[src/rtl/sim_ctrl_pkg.sv]
// sim_ctrl_pkg: shared types and constants for the simulation halt controller.
//   state_e      - controller state encoding (RUN, DRAIN, HALT)
//   HALT_*       - halt_code values reported on halt_code
//   EBREAK_INST  - instruction word that requests the end of simulation
//   cnt_width()  - bit width needed to hold a count 0..max_val (minimum 1)
package sim_ctrl_pkg;

  typedef enum logic [1:0] {
    ST_RUN   = 2'd0,
    ST_DRAIN = 2'd1,
    ST_HALT  = 2'd2
  } state_e;

  typedef logic [1:0] halt_code_t;

  localparam halt_code_t HALT_NONE    = 2'd0;
  localparam halt_code_t HALT_GOOD    = 2'd1;
  localparam halt_code_t HALT_BAD     = 2'd2;
  localparam halt_code_t HALT_TIMEOUT = 2'd3;

  localparam logic [31:0] EBREAK_INST = 32'h0010_0073;

  // Width of a counter that must represent every value in 0..max_val.
  function automatic int unsigned cnt_width(input int unsigned max_val);
    if (max_val < 2) begin
      return 1;
    end
    return $clog2(max_val + 1);
  endfunction

endpackage

[src/rtl/sim_wdog.sv]
// sim_wdog: commit watchdog.
//   clk, rst_n   - clock, synchronous active-low reset
//   i_clear      - a commit was seen; restart the idle count
//   i_enable     - count this cycle (controller is in RUN)
//   o_expired_c  - combinational: this cycle is idle cycle number LIMIT
// The counter saturates at LIMIT so it can never wrap if left enabled.
module sim_wdog
  import sim_ctrl_pkg::*;
#(
  parameter int unsigned WIDTH = 11,
  parameter int unsigned LIMIT = 1024
) (
  input  logic clk,
  input  logic rst_n,
  input  logic i_clear,
  input  logic i_enable,
  output logic o_expired_c
);

  logic [WIDTH-1:0] r_cnt;

  // Idle-cycle counter: cleared by commits, frozen when not enabled.
  always_ff @(posedge clk) begin
    if (!rst_n) begin
      r_cnt <= '0;
    end else if (i_clear) begin
      r_cnt <= '0;
    end else if (i_enable && (r_cnt != WIDTH'(LIMIT))) begin
      r_cnt <= r_cnt + WIDTH'(1);
    end
  end

  // Expiry is flagged on the cycle whose increment would reach LIMIT, so the
  // controller halts on exactly the LIMIT-th idle edge.
  assign o_expired_c = i_enable && !i_clear && (r_cnt == WIDTH'(LIMIT - 1));

endmodule

[src/rtl/sim_halt_ctrl.sv]
// sim_halt_ctrl: ends a simulation on an ebreak commit or a commit timeout.
//   clk, rst_n    - clock, synchronous active-low reset
//   commit_valid  - one instruction retires this cycle
//   commit_inst   - retiring instruction word
//   commit_pc     - retiring instruction PC
//   gpr_a0        - current architectural x10 value
//   stall_req     - freezes core fetch/commit (DRAIN and HALT)
//   halt          - simulation finished, sticky until reset
//   halt_code     - 0 none, 1 good trap, 2 bad trap, 3 timeout
//   halt_pc       - ebreak PC, or last committed PC on timeout
//   halt_a0       - x10 captured at halt
//   cycle_cnt     - cycles since reset (RUN and DRAIN)
//   inst_cnt      - instructions committed in RUN since reset
module sim_halt_ctrl
  import sim_ctrl_pkg::*;
#(
  parameter int unsigned XLEN         = 64,
  parameter int unsigned DRAIN_CYCLES = 4,
  parameter int unsigned WDOG_CYCLES  = 1024
) (
  input  logic            clk,
  input  logic            rst_n,
  input  logic            commit_valid,
  input  logic [31:0]     commit_inst,
  input  logic [XLEN-1:0] commit_pc,
  input  logic [XLEN-1:0] gpr_a0,
  output logic            stall_req,
  output logic            halt,
  output logic [1:0]      halt_code,
  output logic [XLEN-1:0] halt_pc,
  output logic [XLEN-1:0] halt_a0,
  output logic [63:0]     cycle_cnt,
  output logic [63:0]     inst_cnt
);

  localparam int unsigned DRAIN_W = cnt_width(DRAIN_CYCLES);
  localparam int unsigned WDOG_W  = cnt_width(WDOG_CYCLES);

  state_e              r_state;
  logic [DRAIN_W-1:0]  r_drain_cnt;
  logic [XLEN-1:0]     r_last_pc;
  logic                r_stall;
  logic                r_halt;
  halt_code_t          r_halt_code;
  logic [XLEN-1:0]     r_halt_pc;
  logic [XLEN-1:0]     r_halt_a0;
  logic [63:0]         r_cycle_cnt;
  logic [63:0]         r_inst_cnt;

  logic                w_in_run;
  logic                w_run_commit;
  logic                w_ebreak;
  logic                w_wdog_expired;
  logic                w_drain_done;

  assign w_in_run     = (r_state == ST_RUN);
  assign w_run_commit = w_in_run && commit_valid;
  assign w_ebreak     = w_run_commit && (commit_inst == EBREAK_INST);
  assign w_drain_done = (r_drain_cnt == '0);

  // Idle-commit watchdog: only counts in RUN, any RUN commit restarts it.
  sim_wdog #(
    .WIDTH (WDOG_W),
    .LIMIT (WDOG_CYCLES)
  ) u_wdog (
    .clk         (clk),
    .rst_n       (rst_n),
    .i_clear     (w_run_commit),
    .i_enable    (w_in_run),
    .o_expired_c (w_wdog_expired)
  );

  // Controller FSM with registered outputs and counters.
  always_ff @(posedge clk) begin
    if (!rst_n) begin
      r_state     <= ST_RUN;
      r_drain_cnt <= '0;
      r_last_pc   <= '0;
      r_stall     <= 1'b0;
      r_halt      <= 1'b0;
      r_halt_code <= HALT_NONE;
      r_halt_pc   <= '0;
      r_halt_a0   <= '0;
      r_cycle_cnt <= '0;
      r_inst_cnt  <= '0;
    end else begin
      case (r_state)
        ST_RUN: begin
          r_cycle_cnt <= r_cycle_cnt + 64'd1;
          if (w_run_commit) begin
            r_inst_cnt <= r_inst_cnt + 64'd1;
            r_last_pc  <= commit_pc;
          end
          // An ebreak takes priority over a simultaneous watchdog expiry.
          if (w_ebreak) begin
            r_halt_pc   <= commit_pc;
            r_drain_cnt <= DRAIN_W'(DRAIN_CYCLES);
            r_stall     <= 1'b1;
            r_state     <= ST_DRAIN;
          end else if (w_wdog_expired) begin
            r_halt_pc   <= r_last_pc;
            r_halt_a0   <= gpr_a0;
            r_halt_code <= HALT_TIMEOUT;
            r_halt      <= 1'b1;
            r_stall     <= 1'b1;
            r_state     <= ST_HALT;
          end
        end

        ST_DRAIN: begin
          // Core is stalled: commits are ignored, only time advances.
          r_cycle_cnt <= r_cycle_cnt + 64'd1;
          if (w_drain_done) begin
            r_halt_a0   <= gpr_a0;
            r_halt_code <= (gpr_a0 == '0) ? HALT_GOOD : HALT_BAD;
            r_halt      <= 1'b1;
            r_state     <= ST_HALT;
          end else begin
            r_drain_cnt <= r_drain_cnt - DRAIN_W'(1);
          end
        end

        ST_HALT: begin
          // Absorbing: everything holds until reset.
        end

        default: begin
          r_state <= ST_HALT;
          r_stall <= 1'b1;
        end
      endcase
    end
  end

  assign stall_req = r_stall;
  assign halt      = r_halt;
  assign halt_code = r_halt_code;
  assign halt_pc   = r_halt_pc;
  assign halt_a0   = r_halt_a0;
  assign cycle_cnt = r_cycle_cnt;
  assign inst_cnt  = r_inst_cnt;

endmodule

[config.mk]
export PLATFORM = ihp-sg13g2
export DESIGN_NAME = sim_halt_ctrl
export DESIGN_NICKNAME = d
export VERILOG_FILES = /design/src/rtl/sim_ctrl_pkg.sv /design/src/rtl/sim_wdog.sv /design/src/rtl/sim_halt_ctrl.sv
export SDC_FILE = /design/constraint.sdc
export NUM_CORES = 1
export LEC_CHECK = 0
export BUFFER_PORTS_ARGS = -buffer_cell sg13g2_buf_1
export CAP_MARGIN = 20
export CELL_PAD_IN_SITES_DETAIL_PLACEMENT = 1
export CELL_PAD_IN_SITES_GLOBAL_PLACEMENT = 1
export CORE_UTILIZATION = 39
export DETAILED_ROUTE_END_ITERATION = 10
export PLACE_DENSITY_LB_ADDON = 0.25
export RECOVER_POWER = 50
export SLEW_MARGIN = 10
export SYNTH_ARGS = -nofsm -noshare
export SYNTH_HDL_FRONTEND = slang
export SYNTH_SLANG_ARGS = --single-unit
[constraint.sdc]
create_clock -name clk -period 1.4 [get_ports clk]
set_input_delay 0.21 -clock clk [delete_from_list [all_inputs] [get_ports clk]]
set_output_delay 0.21 -clock clk [all_outputs]
set_load 0.03 [all_outputs]
==> results of run 1 <==
-- metal layers --
layer | wire length [um] | share of wire, %
Metal2 | 44900 | 58
Metal5 | 0 | 0
Metal4 | 986 | 1.3
Metal3 | 31000 | 40
-- layout make-up --
type,count,area [um2]
inverters,89,484
multi-input cells,1125,12500
clock buffers,57,2590
flip-flops and latches,340,16700
repair buffers,804,7480
clock inverters,1,10.9
fillers,5125,34400
tie cells,340,2470
-- critical path, stage by stage, from the launching register on --
cell and delay [ns]:
dfrbpq_2 0.20, buf_8 0.08, nand2b_1 0.11, nor4_2 0.18, buf_2 0.13, buf_1 0.09, and4_2 0.25, nand4_1 0.13
xor2_1 0.13, nor2_1 0.07
-- per-stage QoR --
stage	util [%]	setup slack (ns)	hold slack (ns)	TNS, ns
global route	55.1	-0.179	0.0704	-23.72
finish	55.1	-0.0969	0.117	-4.75
detailed placement	49.2	-0.339	0.285	-29.37
CTS	53.2	-0.0758	0.0688	-1.52
floorplan	-	-0.0130	0.277	-0.0130
global placement	49.2	-0.283	0.278	-24.24
-- timing repair --
| action | 4_1_cts | 5_1_grt |
|---|---|---|
| setup buffers | 19 | 23 |
| pin swaps | 31 | 58 |
| gates resized for setup | 51 | 196 |
| endpoints found under the setup margin | 250 | 245 |
-- synth_stat cells --
cell type	n	area, um2
a21oi_1	76	689
a221oi_1	27	392
and2_1	79	717
and3_1	7	88.9
and4_1	17	247
buf_1	76	552
buf_16	5	227
buf_2	12	109
buf_4	18	261
buf_8	6	142
dfrbpq_1	340	16700
inv_1	89	484
mux2_1	104	1890
nand2_1	180	1310
nand2_2	1	10.9
nand2b_1	7	63.5
nand3_1	41	372
nand3b_1	1	12.7
nand4_1	47	512
nor2_1	220	1600
nor2_2	13	142
nor2b_1	4	36.3
nor3_1	70	635
nor3_2	1	16.3
nor4_1	38	414
nor4_2	16	348
o21ai_1	35	318
or2_1	9	81.6
or3_1	3	38.1
tiehi	1	7.26
xnor2_1	85	1230
xor2_1	44	639
-- sequential cells by signal (all words and copies together) (netlist names) --
register and count:
cycle_cnt 64, halt_a0 64, halt_pc 64, inst_cnt 64, r_last_pc 64, u_wdog.r_cnt 11, r_drain_cnt 3, halt_code 2
r_state 2, halt 1, stall_req 1
-- worst paths after layout --
| path | end | slack [ns] | depth (start not counted) |
|---|---|---|---|
| setup reg to reg | cycle_cnt[61]$_SDFFE_PN0P_ | -0.1 | 9 |
| hold / removal | halt_pc[33]$_SDFFE_PN0P_ | 0.12 | 3 |
| hold reg to reg | halt$_SDFFE_PN0P_ | 0.29 | 2 |
| setup / recovery | cycle_cnt[61]$_SDFFE_PN0P_ | -0.1 | 9 |
-- cell usage in the layout (no fill, tap or decap), types with 2 or more instances in the layout --
master and count:
and3_1 5, inv_1 89, buf_8 45, xnor2_1 85, nand3_1 41, nand2_2 10
nor2_2 67, and3_2 2, mux2_1 104, tiehi 340, and4_1 12, a221oi_1 27
nor2b_2 2, nor3_2 45, nand2b_1 7, buf_2 46, nand4_1 47, a21oi_2 4
nor3_1 26, and2_2 2, or2_1 9, dfrbpq_1 323, nor4_1 23, nor2b_1 2
buf_16 74, a21oi_1 72, nor4_2 31, and4_2 5, buf_4 25, xor2_1 44
or3_1 3, dfrbpq_2 17, and2_1 77, nor2_1 166, nand2_1 171, o21ai_1 35
buf_1 671
-- power breakdown --
group	internal (mW)	switching, mW
Sequential	13.3	0.0359
Clock	5.92	3.04
Combinational	0.201	0.463
-- cell families (layout without fill, tap and decap cells) --
| kind of cell | after synthesis | after routing | share of synthesized area [%] |
|---|---|---|---|
| multiplexers | 104 | 104 | 6.24 |
| buffers and inverters | 206 | 951 | 5.87 |
| XOR/XNOR | 129 | 129 | 6.19 |
| flip-flops | 340 | 340 | 55.1 |
| AO/OA/AOI/OAI | 138 | 138 | 4.63 |
| other | 1 | 340 | 0.0240 |
| AND/OR/NAND/NOR | 754 | 754 | 22.0 |
==> out/results.txt, run 1 <==
via count of the first global-routing pass -> 15,700
die extent in x -> 313 um
max-capacitance violation count -> 0
total number of vias -> 14,400
TritonCTS buffer count -> 52
Period minus WS final -> 1.50 ns
maximum number of pins on one net before global-route repair -> 9
global routing usage on Metal4 -> 0.125%
Finished Layout Cells -> 2,756
first-pass GRT wire length -> 115,000 um
share of the cycle needed by the critical path after routing -> 107%
min-delay src -> commit_pc[33]
category of the worst setup path launch point -> register
insertion delay to the later sink of the worst-skew pair -> 0.28 ns
worst clock skew -> 0.00601 ns
proportion of synthesized chip area in sequential cells -> 55.1%
placeable core region -> 0.0767 mm2
tap cell count -> 0
Post-Layout Inst Area -> 0.0423 mm2
Max Root-Sink Buffers -> 3
Syn Inst Count -> 1,672
layout net count -> 2,915
setup repair after global routing missed its margin -> true
CTS sink count -> 340
Placement Cell Area -> 0.0378 mm2
total of endpoints with negative setup slack in the final report -> 169
drt wl/cell -> 27.9 um
fraction of final layout cells sized beyond drive strength 1 -> 13.6%
min-delay worst type -> in -> reg
Max Transition Viols Final -> 0
max-fanout violation count -> 0
WP data arrival -> 1.65 ns
classification of the worst setup path -> reg -> reg
number of flip-flops and latches in the synthesized netlist -> 340
first-pass iteration count of the detailed router -> 4
area of the die -> 0.0982 mm2
leakage power figure -> 2130 nW
vertical die dimension -> 313 um
number of primary I/O pins -> 423
run status -> finished, violations left
Power, Total -> 23.0 mW
average instance area after synthesis -> 18.1 um2
maximum vdd drop -> 0.0216 V
violated checks -> setup timing
start of the worst register-to-register path -> r_state[1]$_SDFFE_PN0P_
count of synthesis-stage warnings from yosys -> 1
clock input transition at the sequential cells of the worst setup and hold paths -> 0.03 ns
Antenna Violating Nets Remaining -> 0
GRT overflow -> 0
Crit. Startpoint -> r_state[1]$_SDFFE_PN0P_
DR iter-0 viols -> 579
root buffer cell -> buf_16
Critical Path Sink Type -> register
busiest metal layer after global routing -> Metal2
Max Freq -> 0.668 GHz
Synth cell types -> 32
H-tree depth -> 3
placed wire-length estimate -> 61,500 um
Metal3 usage -> 14.4%
final hold vios -> 0
clock tree from TritonCTS -> built
overall routed net length -> 76,800 um
Global Route Metal2 Usage -> 26.1%
via/cell ratio -> 5.24
Cell Rows -> 73
hold bufs inserted after CTS -> 0
DRC violations left -> 0
placed instance count -> 2,660
post-route setup slack -> -0.0969 ns
cell area after synthesis -> 0.0302 mm2
power per standard cell area -> 543 mW/mm2
number of buffers inserted by port buffering -> 422
layout-stage area growth over the synthesis result -> 39.8%
Required @ worst endpoint -> 1.55 ns
slew margin rel. -> 85.4%
antenna cell count -> 0
final estimated routing congestion in global placement -> 0.539
initial standard-cell utilization of the core -> 39.4%
GRT Total Usage -> 9.85%
worst-margin pin slew -> 0.365 ns
number of antenna violations at the first check in global routing -> 0
maximum fanout along the worst path -> 8
Note: power is estimated with default switching activity, not from simulation.
==> run 2: changes to the inputs <==
--- a/config.mk
+++ b/config.mk
@@ -9,6 +9,7 @@
 export CAP_MARGIN = 20
 export CELL_PAD_IN_SITES_DETAIL_PLACEMENT = 1
 export CELL_PAD_IN_SITES_GLOBAL_PLACEMENT = 1
+export CORE_MARGIN = 20
 export CORE_UTILIZATION = 39
 export DETAILED_ROUTE_END_ITERATION = 10
 export PLACE_DENSITY_LB_ADDON = 0.25
==> run 2 against run 1 <==
Maximum frequency decreased by 1.2%. The flow still finishes with violations (setup timing). Count of clock-buffer cells in the layout did not move. First-iteration DRC count down 1.9%. Worst setup slack got worse by 0.019 ns. Clock skew is 0.0011 ns higher. Register-to-register slack got worse by 0.02 ns. Die area is 3.2% higher. Worst hold slack better by 0.00070 ns. Sequential cell count unchanged. Non-clock buffer count shrank 6. Highest routed layer is now Metal5.
==> out/results.txt, run 2 (synthesis results as in run 1) <==
wire length on Metal3 -> 31,800 um (+2.7%)
worst-margin pin slew -> 0.385 ns (+0.0196 ns)
leakage power figure -> 2070 nW (-2.6%)
first-pass iteration count of the detailed router -> 5 (+1)
Max Transition Viols Final -> 0 (unchanged)
detailed-routing wirelength on Metal2 -> 45,400 um (+1.2%)
first-pass GRT wire length -> 116,000 um (+1.1%)
final estimated routing congestion in global placement -> 0.563 (+4.6%)
WP data arrival -> 1.67 ns (+0.02 ns)
slowest cell on the critical path -> and4_1
number of primary I/O pins -> 423 (unchanged)
H-tree depth -> 3 (unchanged)
fillcell total -> 5,042 (-1.6%)
TritonCTS buffer count -> 52 (unchanged)
Cell Rows -> 72 (-1.4%)
Max Root-Sink Buffers -> 3 (unchanged)
FF-to-FF End -> cycle_cnt[32]$_SDFFE_PN0P_
fraction of final layout cells sized beyond drive strength 1 -> 13.0% (-0.62 points)
via count of the first global-routing pass -> 15,700 (+0.26%)
die extent in x -> 318 um (+1.6%)
Period minus WS final -> 1.52 ns (+0.0187 ns)
DR iter-0 viols -> 568 (-1.9%)
power per standard cell area -> 545 mW/mm2 (+0.39%)
maximum fanout along the worst path -> 6 (-2)
min-delay worst type -> in -> reg
slew margin rel. -> 84.7% (-0.78 points)
overall routed net length -> 77,800 um (+1.2%)
vertical die dimension -> 318 um (+1.6%)
insertion delay to the later sink of the worst-skew pair -> 0.28 ns (about the same)
share of the cycle needed by the critical path after routing -> 108% (+1.3 points)
buffering stage count on the worst path with inverters included -> 3 (unchanged)
via/cell ratio -> 5.22 (-0.43%)
classification of the worst setup path -> reg -> reg
capture endpoint of the worst hold path -> halt_pc[19]$_SDFFE_PN0P_
initial standard-cell utilization of the core -> 40.0% (+0.55 points)
setup repair after global routing missed its margin -> true
drt wl/cell -> 28.3 um (+1.4%)
tap cell count -> 0 (unchanged)
Max Freq -> 0.660 GHz (-1.2%)
top library cells by usage in the layout, fill and taps aside -> 664 x buf_1, 340 x tiehi, 320 x dfrbpq_1
GRT Total Usage -> 9.64% (-0.21 points)
Critical Path Sink Type -> register
FF-to-FF setup slack -> -0.12 ns (-0.02 ns)
Reg2Reg Depth -> 9 (unchanged)
Antenna Violating Nets Remaining -> 0 (unchanged)
clock input transition at the sequential cells of the worst setup and hold paths -> 0.02 ns (about the same)
Post-Layout Inst Area -> 0.0421 mm2 (-0.44%)
number of antenna violations at the first check in global routing -> 0 (unchanged)
Routed Metal4 length -> 560 um (-43%)
root buffer cell -> buf_16
number of buffers inserted by port buffering -> 422 (unchanged)
Post-Route Setup TNS -> -3.85 ns (+0.900 ns)
antenna cell count -> 0 (unchanged)
layout net count -> 2,909 (-0.21%)
clock tree from TritonCTS -> built
number of cells traversed by the worst hold path -> 3 (unchanged)
placed wire-length estimate -> 61,700 um (+0.37%)
max-capacitance violation count -> 0 (unchanged)
start of the worst register-to-register path -> cycle_cnt[23]$_SDFFE_PN0P_
Placement Cell Area -> 0.0377 mm2 (-0.31%)
DRC violations left -> 0 (unchanged)
CTS sink count -> 340 (unchanged)
most common library cell in the layout ignoring fill and taps -> buf_1
worst clock skew -> 0.00714 ns (+0.00113 ns)
Required @ worst endpoint -> 1.56 ns (about the same)
final hold vios -> 0 (unchanged)
maximum vdd drop -> 0.00976 V (-55%)
Power, Total -> 22.9 mW (about the same)
total of endpoints with negative setup slack in the final report -> 121 (-28%)
Most common cell on crit path -> and4_1
GRT overflow -> 0 (unchanged)
maximum number of pins on one net before global-route repair -> 9 (unchanged)
placeable core region -> 0.0756 mm2 (-1.4%)
category of the worst setup path launch point -> register
run status -> finished, violations left
violated checks -> setup timing
Worst path top cell family by delay -> simple AND/OR/NAND/NOR gates
cells traversed along the worst timing path -> and4_1 -> and4_1 -> nand4_1 -> buf_4 -> buf_2 -> buf_8 -> nor3_2 -> xnor2_1 -> nor2_1
Worst path max stage delay -> 0.25 ns (about the same)
hold bufs inserted after CTS -> 0 (unchanged)
max-fanout violation count -> 0 (unchanged)
layout-stage area growth over the synthesis result -> 39.2%
total number of vias -> 14,400 (-0.64%)
post-route setup slack -> -0.116 ns (-0.0187 ns)
min-delay src -> commit_pc[19]
area of the die -> 0.101 mm2 (+3.2%)
run 2: timing repair:
item                                    in CTS  in global routing
hold endpoints to repair                     0                  0
pin swaps                                   25                 46
endpoints found under the setup margin     237                245
resized for setup                           65                165
setup buffers                               18                 42
run 2: worst max-delay path by stage:
stage / start / to / cells after the start
global placement: commit_inst[9] / halt_pc[59]$_SDFFE_PN0P_ / 8
CTS: inst_cnt[24]$_SDFFE_PN0P_ / inst_cnt[51]$_SDFFE_PN0P_ / 9
global route: r_state[1]$_SDFFE_PN0P_ / inst_cnt[31]$_SDFFE_PN0P_ / 11
floorplan: inst_cnt[26]$_SDFFE_PN0P_ / inst_cnt[63]$_SDFFE_PN0P_ / 7
detailed placement: commit_inst[9] / halt_pc[55]$_SDFFE_PN0P_ / 8
finish: cycle_cnt[23]$_SDFFE_PN0P_ / cycle_cnt[32]$_SDFFE_PN0P_ / 9
run 2: per-layer routing:
metal / up-vias / part of all wire [%] / GRT usage [%]
Metal5: - / 0.014 / 0
Metal4: 4 / 0.72 / 0.0998
Metal3: 100 / 41 / 14.5
Metal2: 6557 / 58 / 25.0
Metal1: 7690 / - / -
run 2: per-stage QoR:
stage,std cells,utilization [%],hold WS [ns],worst slack (ns)
6_report,2750,55.6,0.117,-0.116
2_1_floorplan,2011,-,0.277,-0.0130
3_3_place_gp,2638,49.8,0.280,-0.317
4_1_cts,2714,54.0,0.0542,-0.0793
3_5_place_dp,2638,49.8,0.291,-0.346
5_1_grt,2750,55.6,0.0623,-0.223
run 2: cell type report:
type	count	area [um2]	share of cell area (%)
multi-input combinational	1125	12400	29.5
timing repair buffer	798	7410	17.6
clock buffer	57	2590	6.14
clock inverter	1	10.9	0.0259
sequential	340	16700	39.7
tie	340	2470	5.86
inverter	89	484	1.15
run 2: power breakdown:
| group | internal [mW] | total, mW | switching, mW |
|---|---|---|---|
| combinational | 0.217 | 0.670 | 0.452 |
| clock | 5.92 | 8.95 | 3.03 |
| sequential | 13.3 | 13.3 | 0.0361 |
| total | 19.4 | 22.9 | 3.51 |
run 2: tightest hold or removal path: cells and delay by family:
| family | cells | cell delay [ns] |
|---|---|---|
| AND/OR/NAND/NOR | 2 | 0.08 |
| buffers and inverters | 1 | 0.07 |
==> run 3: changes to the inputs <==
--- a/config.mk
+++ b/config.mk
@@ -17,4 +17,5 @@
 export SLEW_MARGIN = 10
 export SYNTH_ARGS = -nofsm -noshare
 export SYNTH_HDL_FRONTEND = slang
+export SYNTH_HIERARCHICAL = 1
 export SYNTH_SLANG_ARGS = --single-unit
==> run 3 against run 2 <==
The flow still finishes with violations (setup timing). Worst hold slack got worse by 0.0049 ns. Sequential cell count did not move. Sequential share of layout area shrank 2.0 points. Area after synthesis grew 2.1%. Via count rose by 15%. Largest cell class unchanged. Global-route usage rose by 1.0 points. Combinational power up 9.3%. Critical endpoint is now halt_a0[45]$_SDFFE_PN0P_. Wire length increased by 13%. Count of clock-buffer cells in the layout did not move. Core utilization rose by 1.6 points.
==> out/results.txt, run 3 <==
clock input transition at the sequential cells of the worst setup and hold paths -> 0.03 ns (about the same)
area taken by multi-input logic gates -> 0.0126 mm2 (+1.1%)
Crit. Startpoint -> r_state[0]$_SDFFE_PN0P_
number of buffers inserted by port buffering -> 422 (unchanged)
most common library cell in the layout ignoring fill and taps -> buf_1
portion of total power attributed to combinational logic -> 3.2% (+0.3 points)
TritonCTS buffer count -> 52 (unchanged)
via/cell ratio -> 5.55 (+6.3%)
buffering stage count on the worst path with inverters included -> 3 (unchanged)
destination of the critical timing path -> halt_a0[45]$_SDFFE_PN0P_
DR iter-0 viols -> 623 (+9.7%)
maximum number of pins on one net before global-route repair -> 9 (unchanged)
area of the die -> 0.103 mm2 (+1.8%)
post-route setup slack -> -0.185 ns (-0.0699 ns)
share of the cycle needed by the critical path after routing -> 113% (+5.0 points)
GRT overflow -> 0 (unchanged)
post-placement setup slack -> -0.264 ns (+0.0823 ns)
placeable core region -> 0.0775 mm2 (+2.4%)
cell area after synthesis -> 0.0309 mm2 (+2.1%)
Period minus WS final -> 1.59 ns (+0.0699 ns)
placed wire-length estimate -> 68,700 um (+11%)
max-fanout violation count -> 0 (unchanged)
Most common cell on crit path -> buf_8
count of synthesis-stage warnings from yosys -> 4 (+3)
Synth cell types -> 32 (unchanged)
top library cells by usage in the layout, fill and taps aside -> 668 x buf_1, 340 x tiehi, 319 x dfrbpq_1
switching power as a share of total power -> 15.7% (+0.36 points)
total of endpoints with negative setup slack in the final report -> 185 (+53%)
Critical Path Sink Type -> register
internal portion of total power -> 19.4 mW (about the same)
antenna cell count -> 0 (unchanged)
Antenna Violating Nets Remaining -> 0 (unchanged)
number of flip-flops and latches in the synthesized netlist -> 340 (unchanged)
layout net count -> 3,136 (+7.8%)
first-pass GRT wire length -> 130,000 um (+12%)
Cell Rows -> 73 (+1.4%)
power per standard cell area -> 520 mW/mm2 (-4.7%)
final estimated routing congestion in global placement -> 0.576 (+2.2%)
combined flip-flop and latch cell area -> 0.0167 mm2 (about the same)
most frequent cells after synthesis -> 340 x dfrbpq_1, 178 x nand2_1, 170 x inv_1
fraction of final layout cells sized beyond drive strength 1 -> 12.7% (-0.32 points)
max-capacitance violation count -> 0 (unchanged)
Reg2Reg Depth -> 11 (+2)
ranking of synthesized cells by area -> dfrbpq_1 54%, a21oi_1 4.8%, o21ai_1 4.8%, nand2_1 4.2%, a221oi_1 3.2%
number of cells traversed by the worst hold path -> 3 (unchanged)
top cell type's share of synthesized area -> 54.0% (-1.1 points)
Worst path max stage delay -> 0.17 ns (-0.08 ns)
overall routed net length -> 88,100 um (+13%)
slowest cell on the critical path -> dfrbpq_1
slew margin rel. -> 86.7% (+2.0 points)
placed instance count -> 2,855 (+8.2%)
fillcell total -> 5,251 (+4.1%)
maximum vdd drop -> 0.0105 V (+7.2%)
layout-stage area growth over the synthesis result -> 43.6%
most common cell in the netlist -> dfrbpq_1
root buffer cell -> buf_16
final design utilization -> 57.2% (+1.6 points)
CTS sink count -> 340 (unchanged)
initial standard-cell utilization of the core -> 39.8% (-0.13 points)
start of the worst register-to-register path -> r_state[0]$_SDFFE_PN0P_
Finished Layout Cells -> 2,977 (+8.3%)
violated checks -> setup timing
average instance area after synthesis -> 16.5 um2 (-8.7%)
total number of cells along the worst setup path -> 11 (+2)
proportion of synthesized chip area in sequential cells -> 54.0% (-1.1 points)
power share of the clock group -> 39.0% (about the same)
GRT Total Usage -> 10.7% (+1.0 points)
number of antenna violations at the first check in global routing -> 0 (unchanged)
vertical die dimension -> 321 um (+0.92%)
run status -> finished, violations left
first-pass iteration count of the detailed router -> 5 (unchanged)
drt wl/cell -> 29.6 um (+4.6%)
hold bufs inserted after CTS -> 0 (unchanged)
die extent in x -> 321 um (+0.92%)
Max Transition Viols Final -> 0 (unchanged)
Max Root-Sink Buffers -> 3 (unchanged)
final hold vios -> 0 (unchanged)
worst-margin pin slew -> 0.335 ns (-0.0502 ns)
via count of the first global-routing pass -> 17,600 (+12%)
H-tree depth -> 3 (unchanged)
DRC violations left -> 0 (unchanged)
share of total power in sequential cells -> 57.8% (-0.3 points)
switching power -> 3.61 mW (+2.8%)
worst clock skew -> 0.00716 ns (+0.0000205 ns)
Syn Inst Count -> 1,870 (+12%)
largest area contributor in the netlist -> dfrbpq_1
clock tree from TritonCTS -> built
maximum fanout along the worst path -> 6 (unchanged)
total number of vias -> 16,500 (+15%)
classification of the worst setup path -> reg -> reg
category of the worst setup path launch point -> register
number of primary I/O pins -> 423 (unchanged)
setup repair after global routing missed its margin -> true
tap cell count -> 0 (unchanged)
WP data arrival -> 1.73 ns (+0.06 ns)
FF-to-FF End -> halt_a0[45]$_SDFFE_PN0P_
cells traversed along the worst timing path -> or2_2 -> inv_8 -> nand4_1 -> nor3_2 -> and2_1 -> mux2_2 -> nor2b_2 -> buf_8 -> buf_8 -> nand3_1 -> a21oi_2
Max Freq -> 0.631 GHz (-4.4%)
Required @ worst endpoint -> 1.54 ns (-0.02 ns)
min-delay worst type -> in -> reg
leakage power figure -> 2040 nW (-1.4%)
FF-to-FF setup slack -> -0.19 ns (-0.07 ns)
Worst path top cell family by delay -> simple AND/OR/NAND/NOR gates
ys flop type -> dfrbpq_1
insertion delay to the later sink of the worst-skew pair -> 0.28 ns (about the same)
[run 3: cell count changes in the layout (fill, tap and decap cells not counted), sizes merged, moves of 22 or more]
cell	before	now
a21oi	76	165
a221oi	27	68
and2	79	57
buf	855	924
inv	90	172
mux2	104	52
nand3	41	104
nor2	233	136
nor3	71	46
o21ai	35	163
xnor2	85	29
[run 3: worst reg2reg max path, stage delays in order, from the launching register on]
cell,delay [ns]
dfrbpq_1,0.17
or2_2,0.17
inv_8,0.03
nand4_1,0.12
nor3_2,0.11
and2_1,0.13
mux2_2,0.13
nor2b_2,0.15
buf_8,0.14
buf_8,0.09
nand3_1,0.11
a21oi_2,0.10
[run 3: power groups by stage]
stage / clock, mW / combinational, mW / sequential (mW)
after detailed placement: 0 / 0.680 / 13.4
after floorplan: 0 / 0.335 / 13.4
final: 8.99 / 0.732 / 13.3
after global placement: 0 / 0.661 / 13.4
after global routing: 9.44 / 0.829 / 13.3
after CTS: 9.08 / 0.691 / 13.3
[run 3: stage by stage]
stage	setup TNS, ns	hold WS (ns)	cell area (um2)	total power [mW]
2_1_floorplan	-20.76	0.277	34000	13.8
3_3_place_gp	-24.07	0.282	39000	14.1
3_5_place_dp	-32.32	0.286	39000	14.1
4_1_cts	-20.74	0.0592	43000	23.1
5_1_grt	-37.33	0.0636	44300	23.6
6_report	-18.39	0.112	44300	23.1
[run 3: timing repair]
action,in CTS,in global routing
pin swaps,68,98
setup endpoints to repair,248,293
gates resized for setup,126,139
setup buffers,41,45
[run 3: layer usage]
layer   up-vias  track usage (%)  wire, um
Metal3      265             16.5     37400
Metal4        4            0.232      1460
Metal1     8611                -         -
Metal2     7630             27.1     49200
Metal5        -                0         6
[run 3: worst min-delay path by stage]
stage	start	endpoint	slack, ns
2_1_floorplan	r_last_pc[10]$_SDFFE_PN0P_	halt_pc[10]$_SDFFE_PN0P_	0.28
3_5_place_dp	halt_pc[10]$_SDFFE_PN0P_	halt_pc[10]$_SDFFE_PN0P_	0.29
3_3_place_gp	r_last_pc[7]$_SDFFE_PN0P_	r_last_pc[7]$_SDFFE_PN0P_	0.28
4_1_cts	commit_pc[28]	r_last_pc[28]$_SDFFE_PN0P_	0.06
5_1_grt	commit_pc[31]	r_last_pc[31]$_SDFFE_PN0P_	0.06
6_report	commit_pc[5]	r_last_pc[5]$_SDFFE_PN0P_	0.11
[run 3: area by class of cell]
type                    count  share of cell area (%)
flip-flops and latches    340                    37.7
tie cells                 340                    5.57
multi-input cells        1201                    28.3
repair buffers            867                    20.5
clock buffers              57                    5.83
inverters                 171                    2.13
clock inverters             1                  0.0246
[run 3: cell families after synthesis]
group	count (synthesis)	share of synthesized area, %
xor gates and xnor gates	53	2.49
and+or+nand+nor	700	20.3
muxes	52	3.06
DFF	340	54.0
buffers and inverters	327	7.31
other	2	0.0470
AOI/OAI and AO/OA	396	12.8
